## src/rtl/key_event.sv

```systemverilog
// key_event: turns the debounced key level into PRESS/RELEASE/LONG/REPEAT events.
// Latency: one clk_i cycle from the sampling edge to evt_valid_o.
// Backpressure: single-entry output register; an event arriving while it is full is dropped and flags overrun_o.
module key_event #(
  parameter int LONG_TICKS   = 200,
  parameter int REPEAT_TICKS = 40,
  parameter int CNT_W        = 8
) (
  input  logic       clk_i,
  input  logic       rst_i,
  input  logic       pressed_i,
  output logic       evt_valid_o,
  output logic [1:0] evt_code_o,
  input  logic       evt_ready_i,
  output logic       held_o,
  output logic       overrun_o
);

  typedef enum logic [1:0] {
    ST_LOCK = 2'd0,
    ST_IDLE = 2'd1,
    ST_HELD = 2'd2,
    ST_RPT  = 2'd3
  } state_t;

  localparam logic [1:0] EVT_PRESS   = 2'b00;
  localparam logic [1:0] EVT_RELEASE = 2'b01;
  localparam logic [1:0] EVT_LONG    = 2'b10;
  localparam logic [1:0] EVT_REPEAT  = 2'b11;

  localparam logic [CNT_W-1:0] LONG_C   = CNT_W'(LONG_TICKS);
  localparam logic [CNT_W-1:0] REPEAT_C = CNT_W'(REPEAT_TICKS);
  localparam logic [CNT_W-1:0] CNT_ONE  = CNT_W'(1);

  state_t           state;
  state_t           state_nxt;
  logic [CNT_W-1:0] cnt;
  logic [CNT_W-1:0] cnt_nxt;
  logic             evt_new;
  logic [1:0]       evt_nxt;
  logic             evt_accept;

  assign evt_accept = evt_valid_o & evt_ready_i;
  assign held_o     = (state == ST_HELD) || (state == ST_RPT);

  // Next-state and event generation; the FSM never looks at backpressure.
  always_comb begin
    state_nxt = state;
    cnt_nxt   = cnt;
    evt_new   = 1'b0;
    evt_nxt   = EVT_PRESS;
    case (state)
      ST_LOCK: begin
        if (!pressed_i) state_nxt = ST_IDLE;
      end
      ST_IDLE: begin
        if (pressed_i) begin
          evt_new   = 1'b1;
          evt_nxt   = EVT_PRESS;
          state_nxt = ST_HELD;
          cnt_nxt   = CNT_ONE;
        end
      end
      ST_HELD: begin
        if (!pressed_i) begin
          evt_new   = 1'b1;
          evt_nxt   = EVT_RELEASE;
          state_nxt = ST_IDLE;
          cnt_nxt   = '0;
        end else if (cnt == LONG_C) begin
          evt_new   = 1'b1;
          evt_nxt   = EVT_LONG;
          state_nxt = ST_RPT;
          cnt_nxt   = CNT_ONE;
        end else begin
          cnt_nxt   = cnt + CNT_ONE;
        end
      end
      default: begin
        if (!pressed_i) begin
          evt_new   = 1'b1;
          evt_nxt   = EVT_RELEASE;
          state_nxt = ST_IDLE;
          cnt_nxt   = '0;
        end else if (cnt == REPEAT_C) begin
          evt_new   = 1'b1;
          evt_nxt   = EVT_REPEAT;
          cnt_nxt   = CNT_ONE;
        end else begin
          cnt_nxt   = cnt + CNT_ONE;
        end
      end
    endcase
  end

  always_ff @(posedge clk_i) begin
    if (rst_i) begin
      state       <= ST_LOCK;
      cnt         <= '0;
      evt_valid_o <= 1'b0;
      evt_code_o  <= EVT_PRESS;
      overrun_o   <= 1'b0;
    end else begin
      state <= state_nxt;
      cnt   <= cnt_nxt;
      if (evt_new) begin
        // A simultaneous accept frees the slot, giving a bubble-free handoff.
        if (!evt_valid_o || evt_accept) begin
          evt_code_o  <= evt_nxt;
          evt_valid_o <= 1'b1;
        end else begin
          overrun_o   <= 1'b1;
        end
      end else if (evt_accept) begin
        evt_valid_o <= 1'b0;
      end
    end
  end

endmodule

```

## config.mk

```make
export PLATFORM = ihp-sg13g2
export DESIGN_NAME = key_event
export DESIGN_NICKNAME = d
export VERILOG_FILES = /design/src/rtl/key_event.sv
export SDC_FILE = /design/constraint.sdc
export NUM_CORES = 1
export LEC_CHECK = 0
export BUFFER_PORTS_ARGS = -buffer_cell sg13g2_buf_2
export CAP_MARGIN = 20
export CORE_ASPECT_RATIO = 1.25
export CORE_UTILIZATION = 30
export DETAILED_ROUTE_END_ITERATION = 8
export PLACE_DENSITY = 0.45
export SYNTH_ARGS = -nofsm -noshare
export SYNTH_HDL_FRONTEND = slang
export SYNTH_SLANG_ARGS = --single-unit
```

## constraint.sdc

```tcl
create_clock -name clk_i -period 2.1 [get_ports clk_i]
set_input_delay 0.525 -clock clk_i [delete_from_list [all_inputs] [get_ports clk_i]]
set_output_delay 0.525 -clock clk_i [all_outputs]
set_load 0.02 [all_outputs]
```

# Word level (Yosys, flattened, before mapping)
# Index checks and enable logic that the tools add are counted.
# op_classes
add_sub_neg,1
n_eq_ne,9
n_mux,25
n_bitwise,3
n_reduce_logical,11
# ops
op,count
$mux 8,5
$pmux 8 s3,1
$mux 2,8
$add 8x1->8 const B,1
$eq 8x6->1 const B,1
$eq 8x8->1 const B,1
$mux 1,8
$pmux 2 s2,2
$reduce_and 2->1,4
$eq 2x2->1 const B,2
$ne 3x1->1 const B,1
$ne 3x2->1 const B,1
$pmux 1 s3,1
$reduce_and 3->1,1
$eq 2x1->1 const B,1
$logic_not 2->1,1
$logic_or 1x1->1,2
$ne 2x1->1 const B,1
$ne 2x2->1 const B,1
$not 1->1,2
$reduce_bool 2->1,1
$reduce_or 2->1,1
$and 1x1->1,1
$logic_not 1->1,1
# word_totals
ff_bits,14
input_bits,4
output_inout_bits,5

# Logic depth before layout (Yosys ltp)
# Gate-level depths: netlist (run 1).
# logic_depth
word_depth,6
ltp_mapped,6

# Worst setup path before layout (run 1)
# No wires, ideal clock.
# synth_path
path_kind,input to register
startpoint,in pressed_i
endpoint,reg cnt[7]
setup_ns,0.127
arrival_time_ns,1.149
required_ns,1.973
slack_ns,0.824
stages,5
path_buffers,0
path_cell_list,a21oi_1 > nor3_2 > nand4_1 > or4_1 > o21ai_1
# synth_between
elab_chain_cells,2
# synth_rtl
element,line,text
"start, declared",11,"input logic pressed_i,"
$mux 8 (tied with other cells),80,if (!pressed_i) begin
$pmux 8 s3 or $reduce_and 2->1 (tied branches),n/a,
"end signal, assigned",105,cnt <= cnt_nxt;
"end, declared",37,logic [CNT_W-1:0] cnt;
# Several ways; a longest one is shown, not always the timed one.
# A chain may end at the register's enable or synchronous reset.

# Final worst setup path (run 1)
# Ends and elaborated chain as after synthesis.

==> results of run 1 <==
[per-layer routing]
| layer | part of all wire [%] | up-vias | track usage, % |
|---|---|---|---|
| Metal1 | - | 391 | - |
| Metal4 | 2.5 | 0 | 0.182 |
| Metal3 | 43 | 12 | 5.54 |
| Metal5 | 0 | - | 0 |
| Metal2 | 54 | 310 | 8.85 |
[final cells by class]
type                       count  area, sq um  area share, %
multi-input combinational     75          731           43.3
timing repair buffer          11         94.3           5.59
tie                           14          102           6.02
sequential                    14          686           40.6
inverter                       6         32.7           1.93
clock buffer                   3         43.5           2.58
[worst max-delay path by stage]
stage                   start     end  cells after the start
floorplan           pressed_i  cnt[7]                      5
global placement    pressed_i  cnt[7]                      6
detailed placement  pressed_i  cnt[7]                      6
CTS                 pressed_i  cnt[7]                      6
global route        pressed_i  cnt[7]                      6
finish              pressed_i  cnt[7]                      6
[worst reg2reg max path, stage by stage (launching register included)]
cell      delay (ns)
dfrbpq_1        0.25
a21oi_1         0.14
nor3_2          0.19
nand4_1         0.19
or4_1           0.22
o21ai_1         0.05
[synth_stat cells]
cell type and instances:
a221oi_1 1, nor3_1 1, nand2_1 11, and2_1 1, nand3_1 9, or3_1 1, xor2_1 4, nand2b_1 6
xnor2_1 1, buf_2 3, a21oi_1 11, nor2_1 10, nor4_2 1, nor3_2 1, a22oi_1 1, or4_1 2
nor4_1 2, nand4_1 2, and4_1 1, nand3b_1 2, o21ai_1 6, dfrbpq_1 14, tiehi 1, inv_1 6
nor2b_1 1
[through the flow]
stage / instance area, sq um / total power (W) / setup slack [ns]
final: 1690 / 0.000504 / 0.770
after global placement: 1650 / 0.000402 / 0.564
after global routing: 1690 / 0.000526 / 0.678
after CTS: 1690 / 0.000512 / 0.774
after detailed placement: 1650 / 0.000402 / 0.584
after floorplan: 1580 / 0.000393 / 0.824
[sequential cells by signal, summed over array words and instances (netlist names)]
| register | count |
|---|---|
| cnt | 8 |
| evt_code_o | 2 |
| evt_valid_o | 1 |
| overrun_o | 1 |
| state | 2 |
[power by group through the flow]
stage               Clock [W]  Combinational (W)  Sequential (W)
finish               0.000108          0.0000284        0.000368
global route         0.000126          0.0000329        0.000368
CTS                  0.000116          0.0000284        0.000368
detailed placement          0          0.0000283        0.000373
global placement            0          0.0000287        0.000374
floorplan                   0          0.0000194        0.000374
[cells by family (layout without fill, tap and decap cells)]
group	count (synthesis)	count (layout)	share of synthesized area [%]
XOR/XNOR	5	5	4.89
buffers and inverters	9	20	4.03
AO/OA/AOI/OAI	19	19	12.1
flip-flops	14	14	46.2
other	1	14	0.489
AND/OR/NAND/NOR	51	51	32.3
==> impl_metrics.json, run 1 <==
{
  "cap_viol_max_count": 0,
  "drtPass1Iterations": 4,
  "wire_per_inst_um": 20.3,
  "synth_area_leaders": "dfrbpq_1 46%, a21oi_1 6.7%, nand3_1 5.5%",
  "holdPathStages": 2,
  "drive_gt1_share_pct": 10.6,
  "dieArea_sq_mm": 0.0111,
  "cts_setup_buffers": 0,
  "final_cell_mix": "14 x dfrbpq_1, 14 x tiehi, 11 x nand2_1, 11 x a21oi_1, 10 x nor2_1",
  "yosysSeqAreaShare_pct": 46.2,
  "peakVddDrop_uv": 2630,
  "worstSetupPathType": "primary input to flop",
  "nWellTaps": 0,
  "dp_hpwl_um": 1990,
  "fin_crit_ns": 1.33,
  "syn_to_final_growth_pct": 13.8,
  "arrival_ns": 1.37,
  "rows": 20,
  "drv_fanout": 0,
  "cts_made_buffers": 3,
  "period_share_pct": 63.3,
  "die_y_um": 114,
  "min_to": "overrun_o",
  "crit_fanout": 6,
  "synth.top_cell.area_share_pct": 46.2,
  "yosysTopAreaCell": "dfrbpq_1",
  "power_switching_share_pct": 15.3,
  "drt_wl_total_um": 2490,
  "fillers": 322,
  "placedCellCount": 120,
  "cp-end-kind": "flop",
  "r2r_slack_ns": 0.92,
  "synth_area_sq_mm": 0.00148,
  "worstReg2RegStart": "state[0]",
  "grt_pass1_vias": 713,
  "p_clk_share_pct": 21.4,
  "postSynthAreaPerCell_sq_um": 15.0,
  "setup_violations": 0,
  "fmax_mhz": 752,
  "cp.buffers_inverters": 1,
  "slew_headroom_pct": 91.8,
  "grt_usage_pct": 3.53,
  "hp-class": "flop to flop",
  "antenna_left": 0,
  "cts_tree": "done",
  "critPathMaxStageDelay_ns": 0.22,
  "h-tree-depth": 1,
  "postLayoutCoreUtil_pct": 35.8,
  "yosysWarnings": 1,
  "hold_buffers": 0,
  "clkTransAtPathRegs_ns": 0.05,
  "p_int_w": 0.000427,
  "dieWidth_um": 97.9,
  "clock-sinks": 14,
  "initial_core_util_pct": 31.5,
  "fin_worst_skew_ns": 0.000263,
  "antenna_found_initial": 0,
  "final_hold_viol_count": 0,
  "worst_slew_pin_slew_ns": 0.205,
  "grt_pass1_wl_um": 4140,
  "grt_overflow_total": 0,
  "power_leakage_nw": 191,
  "switchingPower_w": 0.0000771,
  "portBuffers": 8,
  "reg2reg_to": "cnt[7]",
  "core-area_sq_mm": 0.00472,
  "cp_slowest_cell": "or4_1",
  "drt-initial-drc-count": 84,
  "path_cells": "buf_2 -> a21oi_1 -> nor3_2 -> nand4_1 -> or4_1 -> o21ai_1",
  "comb_power_share_pct": 5.6,
  "io_pins": 9,
  "vias": 713,
  "routed_via_density": 5.80,
  "grt_max_degree": 9,
  "route.detailed.drc": 0,
  "hold_start": "overrun_o",
  "critPathRequiredTime_ns": 2.14,
  "critPathTopFamily": "simple AND/OR/NAND/NOR gates",
  "ys_seq_elements": 14,
  "cp-start-kind": "primary input",
  "n_antenna_cell": 0,
  "outcome": "finished clean",
  "netlist_instances": 99,
  "clk_path_buf_depth": 2,
  "metal4WireLength_um": 63,
  "synth_cell_types": 25,
  "cts_resized": 0,
  "fin_cells": 123,
  "place_congestion": 0.436,
  "p_seq_share_pct": 73.0,
  "finalSetupTns_ns": 0,
  "grt_setup_unrepaired": "no",
  "nets": 129,
  "drv_slew": 0,
  "reg2reg_depth": 5,
  "cts_root_buffer": "buf_4",
  "clock_latency_ns": 0.17,
  "wl_metal2_um": 1350,
  "powerDensity_mw_per_mm2": 299,
  "holdWs_ns": 0.294,
  "metal3_length_um": 1080
}
(Power assumes the default switching activity.)
==> run 2: changes to the inputs <==
PLACE_DENSITY = 0.47   (was 0.45)
clock period = 1.2 ns   (was 2.1 ns; I/O delays follow)
==> impl_metrics.json, run 2 (synthesis gave the netlist of run 1 again) <==
{
  "outcome": "finished clean",
  "syn_to_final_growth_pct": 18.5,
  "wire_per_inst_um": 20.6,
  "antenna_found_initial": 0,
  "nWellTaps": 0,
  "hold_buffers": 0,
  "io_pins": 9,
  "nets": 138,
  "setup_violations": 0,
  "fmax_mhz": 887,
  "cts_root_buffer": "buf_4",
  "setup_ws_ns": 0.0730,
  "hp-class": "flop to flop",
  "clkTransAtPathRegs_ns": 0.05,
  "drive_gt1_share_pct": 11.4,
  "n_antenna_cell": 0,
  "dieWidth_um": 97.9,
  "grt_overflow_total": 0,
  "regMostFlops": "cnt",
  "die_y_um": 114,
  "portBuffers": 8,
  "cts_made_buffers": 3,
  "worstSetupPathType": "flop to flop",
  "final_cell_mix": "14 x tiehi, 13 x dfrbpq_1, 11 x nand2_1, 11 x a21oi_1, 11 x buf_1",
  "dp_hpwl_um": 2160,
  "clk_path_buf_depth": 2,
  "powerDensity_mw_per_mm2": 509,
  "critPathRequiredTime_ns": 1.26,
  "grt_usage_pct": 3.68,
  "final_hold_viol_count": 0,
  "routed_via_density": 5.77,
  "initial_core_util_pct": 31.5,
  "drt-initial-drc-count": 29,
  "h-tree-depth": 1,
  "clock-sinks": 14,
  "largest_reg_flops": 8,
  "dieArea_sq_mm": 0.0111,
  "place_congestion": 0.436,
  "power_leakage_nw": 188,
  "drtPass1Iterations": 4,
  "fin_crit_ns": 1.13,
  "cp-start-kind": "flop",
  "grt_pass1_vias": 737,
  "reg2reg_depth": 5,
  "cts_tree": "done",
  "grt_max_degree": 8,
  "post-place-ws_ns": 0.0188,
  "postLayoutCoreUtil_pct": 37.3,
  "crit_fanout": 6,
  "clock_latency_ns": 0.18,
  "antenna_left": 0,
  "cap_viol_max_count": 0,
  "grt_setup_unrepaired": "no",
  "worst_slew_pin_slew_ns": 0.229,
  "peakVddDrop_uv": 3800,
  "rows": 20,
  "route.detailed.drc": 0,
  "drv_slew": 0,
  "reg_top3": "cnt (8), evt_code_o (2), state (2)",
  "slew_headroom_pct": 90.9,
  "cp-end-kind": "flop",
  "core-area_sq_mm": 0.00472,
  "drv_fanout": 0,
  "vias": 761,
  "final_common_cell": "tiehi",
  "grt_pass1_wl_um": 4360,
  "arrival_ns": 1.18,
  "period_share_pct": 93.9,
  "finalSetupTns_ns": 0,
  "fin_worst_skew_ns": 0.00385,
  "drt_wl_total_um": 2720,
  "holdPathStages": 2
}
## run 2: metrics by stage
| stage | instances | hold WS, ns | cell area (sq um) | total power, W |
|---|---|---|---|---|
| 4_1_cts | 131 | 0.293 | 1750 | 0.000901 |
| 3_3_place_gp | 128 | 0.275 | 1710 | 0.000708 |
| 2_1_floorplan | 112 | 0.297 | 1580 | 0.000688 |
| 3_5_place_dp | 128 | 0.278 | 1710 | 0.000707 |
| 5_1_grt | 132 | 0.315 | 1760 | 0.000926 |
| 6_report | 132 | 0.286 | 1760 | 0.000896 |
## run 2: worst max-delay path, stage by stage (launching register included)
cell and delay (ns):
dfrbpq_2 0.21, nand2b_1 0.11, or4_1 0.24, nor4_1 0.25, a21oi_1 0.12, a21oi_1 0.08
## run 2: path summary, 6_finish.rpt
| path | startpoint | endpoint | slack (ns) |
|---|---|---|---|
| min reg2reg | overrun_o | overrun_o | 0.29 |
| min | overrun_o | overrun_o | 0.29 |
| max reg2reg | cnt[0] | evt_code_o[1] | 0.07 |
| max | cnt[0] | evt_code_o[1] | 0.07 |
## run 2: what timing repair did
action / CTS / global route
setup endpoints to repair: 0 / 2
setup buffers: 0 / 1
resized for setup: 0 / 1
hold endpoints to repair: 0 / 0
## run 2: area by class of cell
type,instances,area (sq um)
tie cells,14,102
clock buffers,3,43.5
multi-input cells,75,731
flip-flops and latches,14,688
fillers,318,2960
inverters,6,32.7
repair buffers,20,161
## run 2: layer usage
layer	part of all wire, %	routed length [um]	global-route usage [%]	vias up
Metal1	-	-	-	409
Metal2	58	1570	10.4	338
Metal3	39	1060	5.04	14
Metal4	3.1	84	0	0
Metal5	0	0	0	-
## run 2: power by group
group / internal [W] / total, W / switching [W]
combinational: 0.0000197 / 0.0000552 / 0.0000354
clock: 0.0000926 / 0.000196 / 0.000104
sequential: 0.000638 / 0.000644 / 0.00000577
total: 0.000751 / 0.000896 / 0.000145
==> run 3: changes to the inputs <==
ABC_AREA = 1   (was default)
CORE_MARGIN = 18   (was default)
==> impl_metrics.json, run 3 <==
{
  "synth.top_cell.area_share_pct": 44.5,
  "die_y_um": 116,
  "worstReg2RegStart": "state[1]",
  "dp_hpwl_um": 1950,
  "dieWidth_um": 100,
  "io_pins": 9,
  "fmax_mhz": 956,
  "routed_via_density": 5.27,
  "vias": 722,
  "synth.most_common_cell": "nand2_1",
  "p_clk_share_pct": 21.4,
  "core-area_sq_mm": 0.00483,
  "cts_root_buffer": "buf_4",
  "power_w": 0.000896,
  "switchingPower_w": 0.000142,
  "grt_pass1_vias": 752,
  "synth_area_sq_mm": 0.00154,
  "power_switching_share_pct": 15.9,
  "n_antenna_cell": 0,
  "drt_wl_total_um": 2370,
  "holdPathStages": 2,
  "wire_per_inst_um": 17.3,
  "final_cell_mix": "20 x nand2_1, 15 x nor2_1",
  "outcome": "finished clean",
  "netlist_instances": 113,
  "yosysWarnings": 1,
  "synth_area_leaders": "dfrbpq_1 45%, nand2_1 9.4%, a21oi_1 8.2%",
  "holdWs_ns": 0.291,
  "critPathRequiredTime_ns": 1.26,
  "drt-initial-drc-count": 52,
  "hp-class": "flop to flop",
  "hold_start": "overrun_o",
  "crit_fanout": 8,
  "postSynthAreaPerCell_sq_um": 13.6,
  "postLayoutCoreUtil_pct": 35.8,
  "initial_core_util_pct": 31.9,
  "cts_made_buffers": 3,
  "regMostFlops": "cnt",
  "place_congestion": 0.436,
  "slew_headroom_pct": 92.0,
  "p_seq_share_pct": 72.3,
  "portBuffers": 8,
  "p_int_w": 0.000753,
  "setup_violations": 0,
  "dieArea_sq_mm": 0.0116,
  "cp-end-kind": "flop",
  "comb_power_share_pct": 6.4,
  "clkTransAtPathRegs_ns": 0.05,
  "worstSetupPathType": "flop to flop",
  "powerDensity_mw_per_mm2": 518,
  "rows": 20,
  "final_hold_viol_count": 0,
  "reg2reg_depth": 7,
  "grt_overflow_total": 0,
  "fin_crit_ns": 1.05,
  "peakVddDrop_uv": 2460,
  "yosysTopAreaCell": "dfrbpq_1",
  "r2r_slack_ns": 0.15,
  "drv_slew": 0,
  "reg2reg_to": "cnt[7]",
  "min_to": "overrun_o",
  "syn_to_final_growth_pct": 12.2,
  "yosysSeqAreaShare_pct": 44.5,
  "arrival_ns": 1.10,
  "largest_reg_flops": 8,
  "synthTopCellsByCount": "20 x nand2_1, 15 x nor2_1, 14 x a21oi_1, 14 x dfrbpq_1, 14 x inv_1",
  "cts_resized": 0,
  "drtPass1Iterations": 4,
  "synth_cell_types": 24,
  "drive_gt1_share_pct": 17.5,
  "nets": 143,
  "route.detailed.drc": 0,
  "worst_slew_pin_slew_ns": 0.201,
  "period_share_pct": 87.1,
  "reg_top3": "cnt (8), evt_code_o (2), state (2)",
  "grt_setup_unrepaired": "no",
  "clock-sinks": 14,
  "cp-start-kind": "flop",
  "drv_fanout": 0,
  "h-tree-depth": 1,
  "hold_buffers": 0,
  "grt_pass1_wl_um": 4100,
  "cts_tree": "done",
  "ys.flop_type": "dfrbpq_1",
  "clock_latency_ns": 0.18,
  "fin_worst_skew_ns": 0.00561,
  "ys_seq_elements": 14,
  "nWellTaps": 0,
  "power_leakage_nw": 195,
  "finalSetupTns_ns": 0,
  "grt_usage_pct": 3.18,
  "cap_viol_max_count": 0,
  "grt_max_degree": 9,
  "antenna_found_initial": 0,
  "startpoint": "state[1]",
  "cts_setup_buffers": 0,
  "final_common_cell": "nand2_1",
  "antenna_left": 0,
  "clk_path_buf_depth": 2
}
run 3: cell types whose count changed after synthesis, sizes merged, moves of 2 or more:
cell	previous run	this run
nor2	10	16
or4	2	0
xor2	4	0
nand4	2	0
o21ai	6	2
inv	6	16
nand3	9	3
nand2b	6	3
a21oi	11	14
nor2b	1	3
nand2	11	26
nor3	2	6
run 3: logic make-up (layout without fill, tap and decap cells):
family	count (synthesis)	count (layout)	share of synthesized area, %
and+or+nand+nor	63	63	36.3
buffers and inverters	18	29	8.36
AOI/OAI and AO/OA	17	17	10.4
DFF	14	14	44.5
other	1	14	0.471
run 3: worst max-delay path by stage:
| stage | to | slack, ns |
|---|---|---|
| 4_1_cts | cnt[7] | 0.14 |
| 5_1_grt | cnt[7] | 0.06 |
| 3_3_place_gp | cnt[7] | 0.04 |
| 2_1_floorplan | cnt[7] | 0.26 |
| 3_5_place_dp | cnt[7] | 0.04 |
| 6_report | cnt[7] | 0.15 |
run 3: layout make-up:
| type | count | area (sq um) |
|---|---|---|
| tie | 14 | 102 |
| fill | 326 | 3100 |
| timing repair buffer | 10 | 88.9 |
| sequential | 14 | 686 |
| multi-input combinational | 80 | 719 |
| inverter | 16 | 90.7 |
| clock buffer | 3 | 43.5 |
run 3: metrics by stage:
step / cells / setup WS, ns / instance area, sq um
finish: 137 / 0.154 / 1730
global route: 137 / 0.0569 / 1730
CTS: 137 / 0.143 / 1730
detailed placement: 134 / 0.0356 / 1690
global placement: 134 / 0.0430 / 1690
floorplan: 126 / 0.262 / 1630
run 3: power groups by stage:
stage | sequential (W) | clock [W] | combinational (W)
finish | 0.000647 | 0.000191 | 0.0000570
global route | 0.000647 | 0.000219 | 0.0000677
CTS | 0.000647 | 0.000203 | 0.0000580
detailed placement | 0.000657 | 0 | 0.0000578
global placement | 0.000657 | 0 | 0.0000583
floorplan | 0.000658 | 0 | 0.0000396
run 3: metal layers:
metal / vias up / share of wire [%] / wire length, um / global-route usage, %
Metal4: 0 / 0.89 / 21 / 0
Metal3: 8 / 46 / 1100 / 5.23
Metal5: - / 0 / 0 / 0
Metal1: 407 / - / - / -
Metal2: 307 / 53 / 1250 / 7.67
run 3: worst max-delay path: stages, from the launching register on:
cell and delay (ns):
dfrbpq_1 0.26, buf_2 0.13, nor2_2 0.07, nor4_2 0.20
nand2_2 0.11, nand2b_2 0.04, nand2_2 0.04, nor2_1 0.06
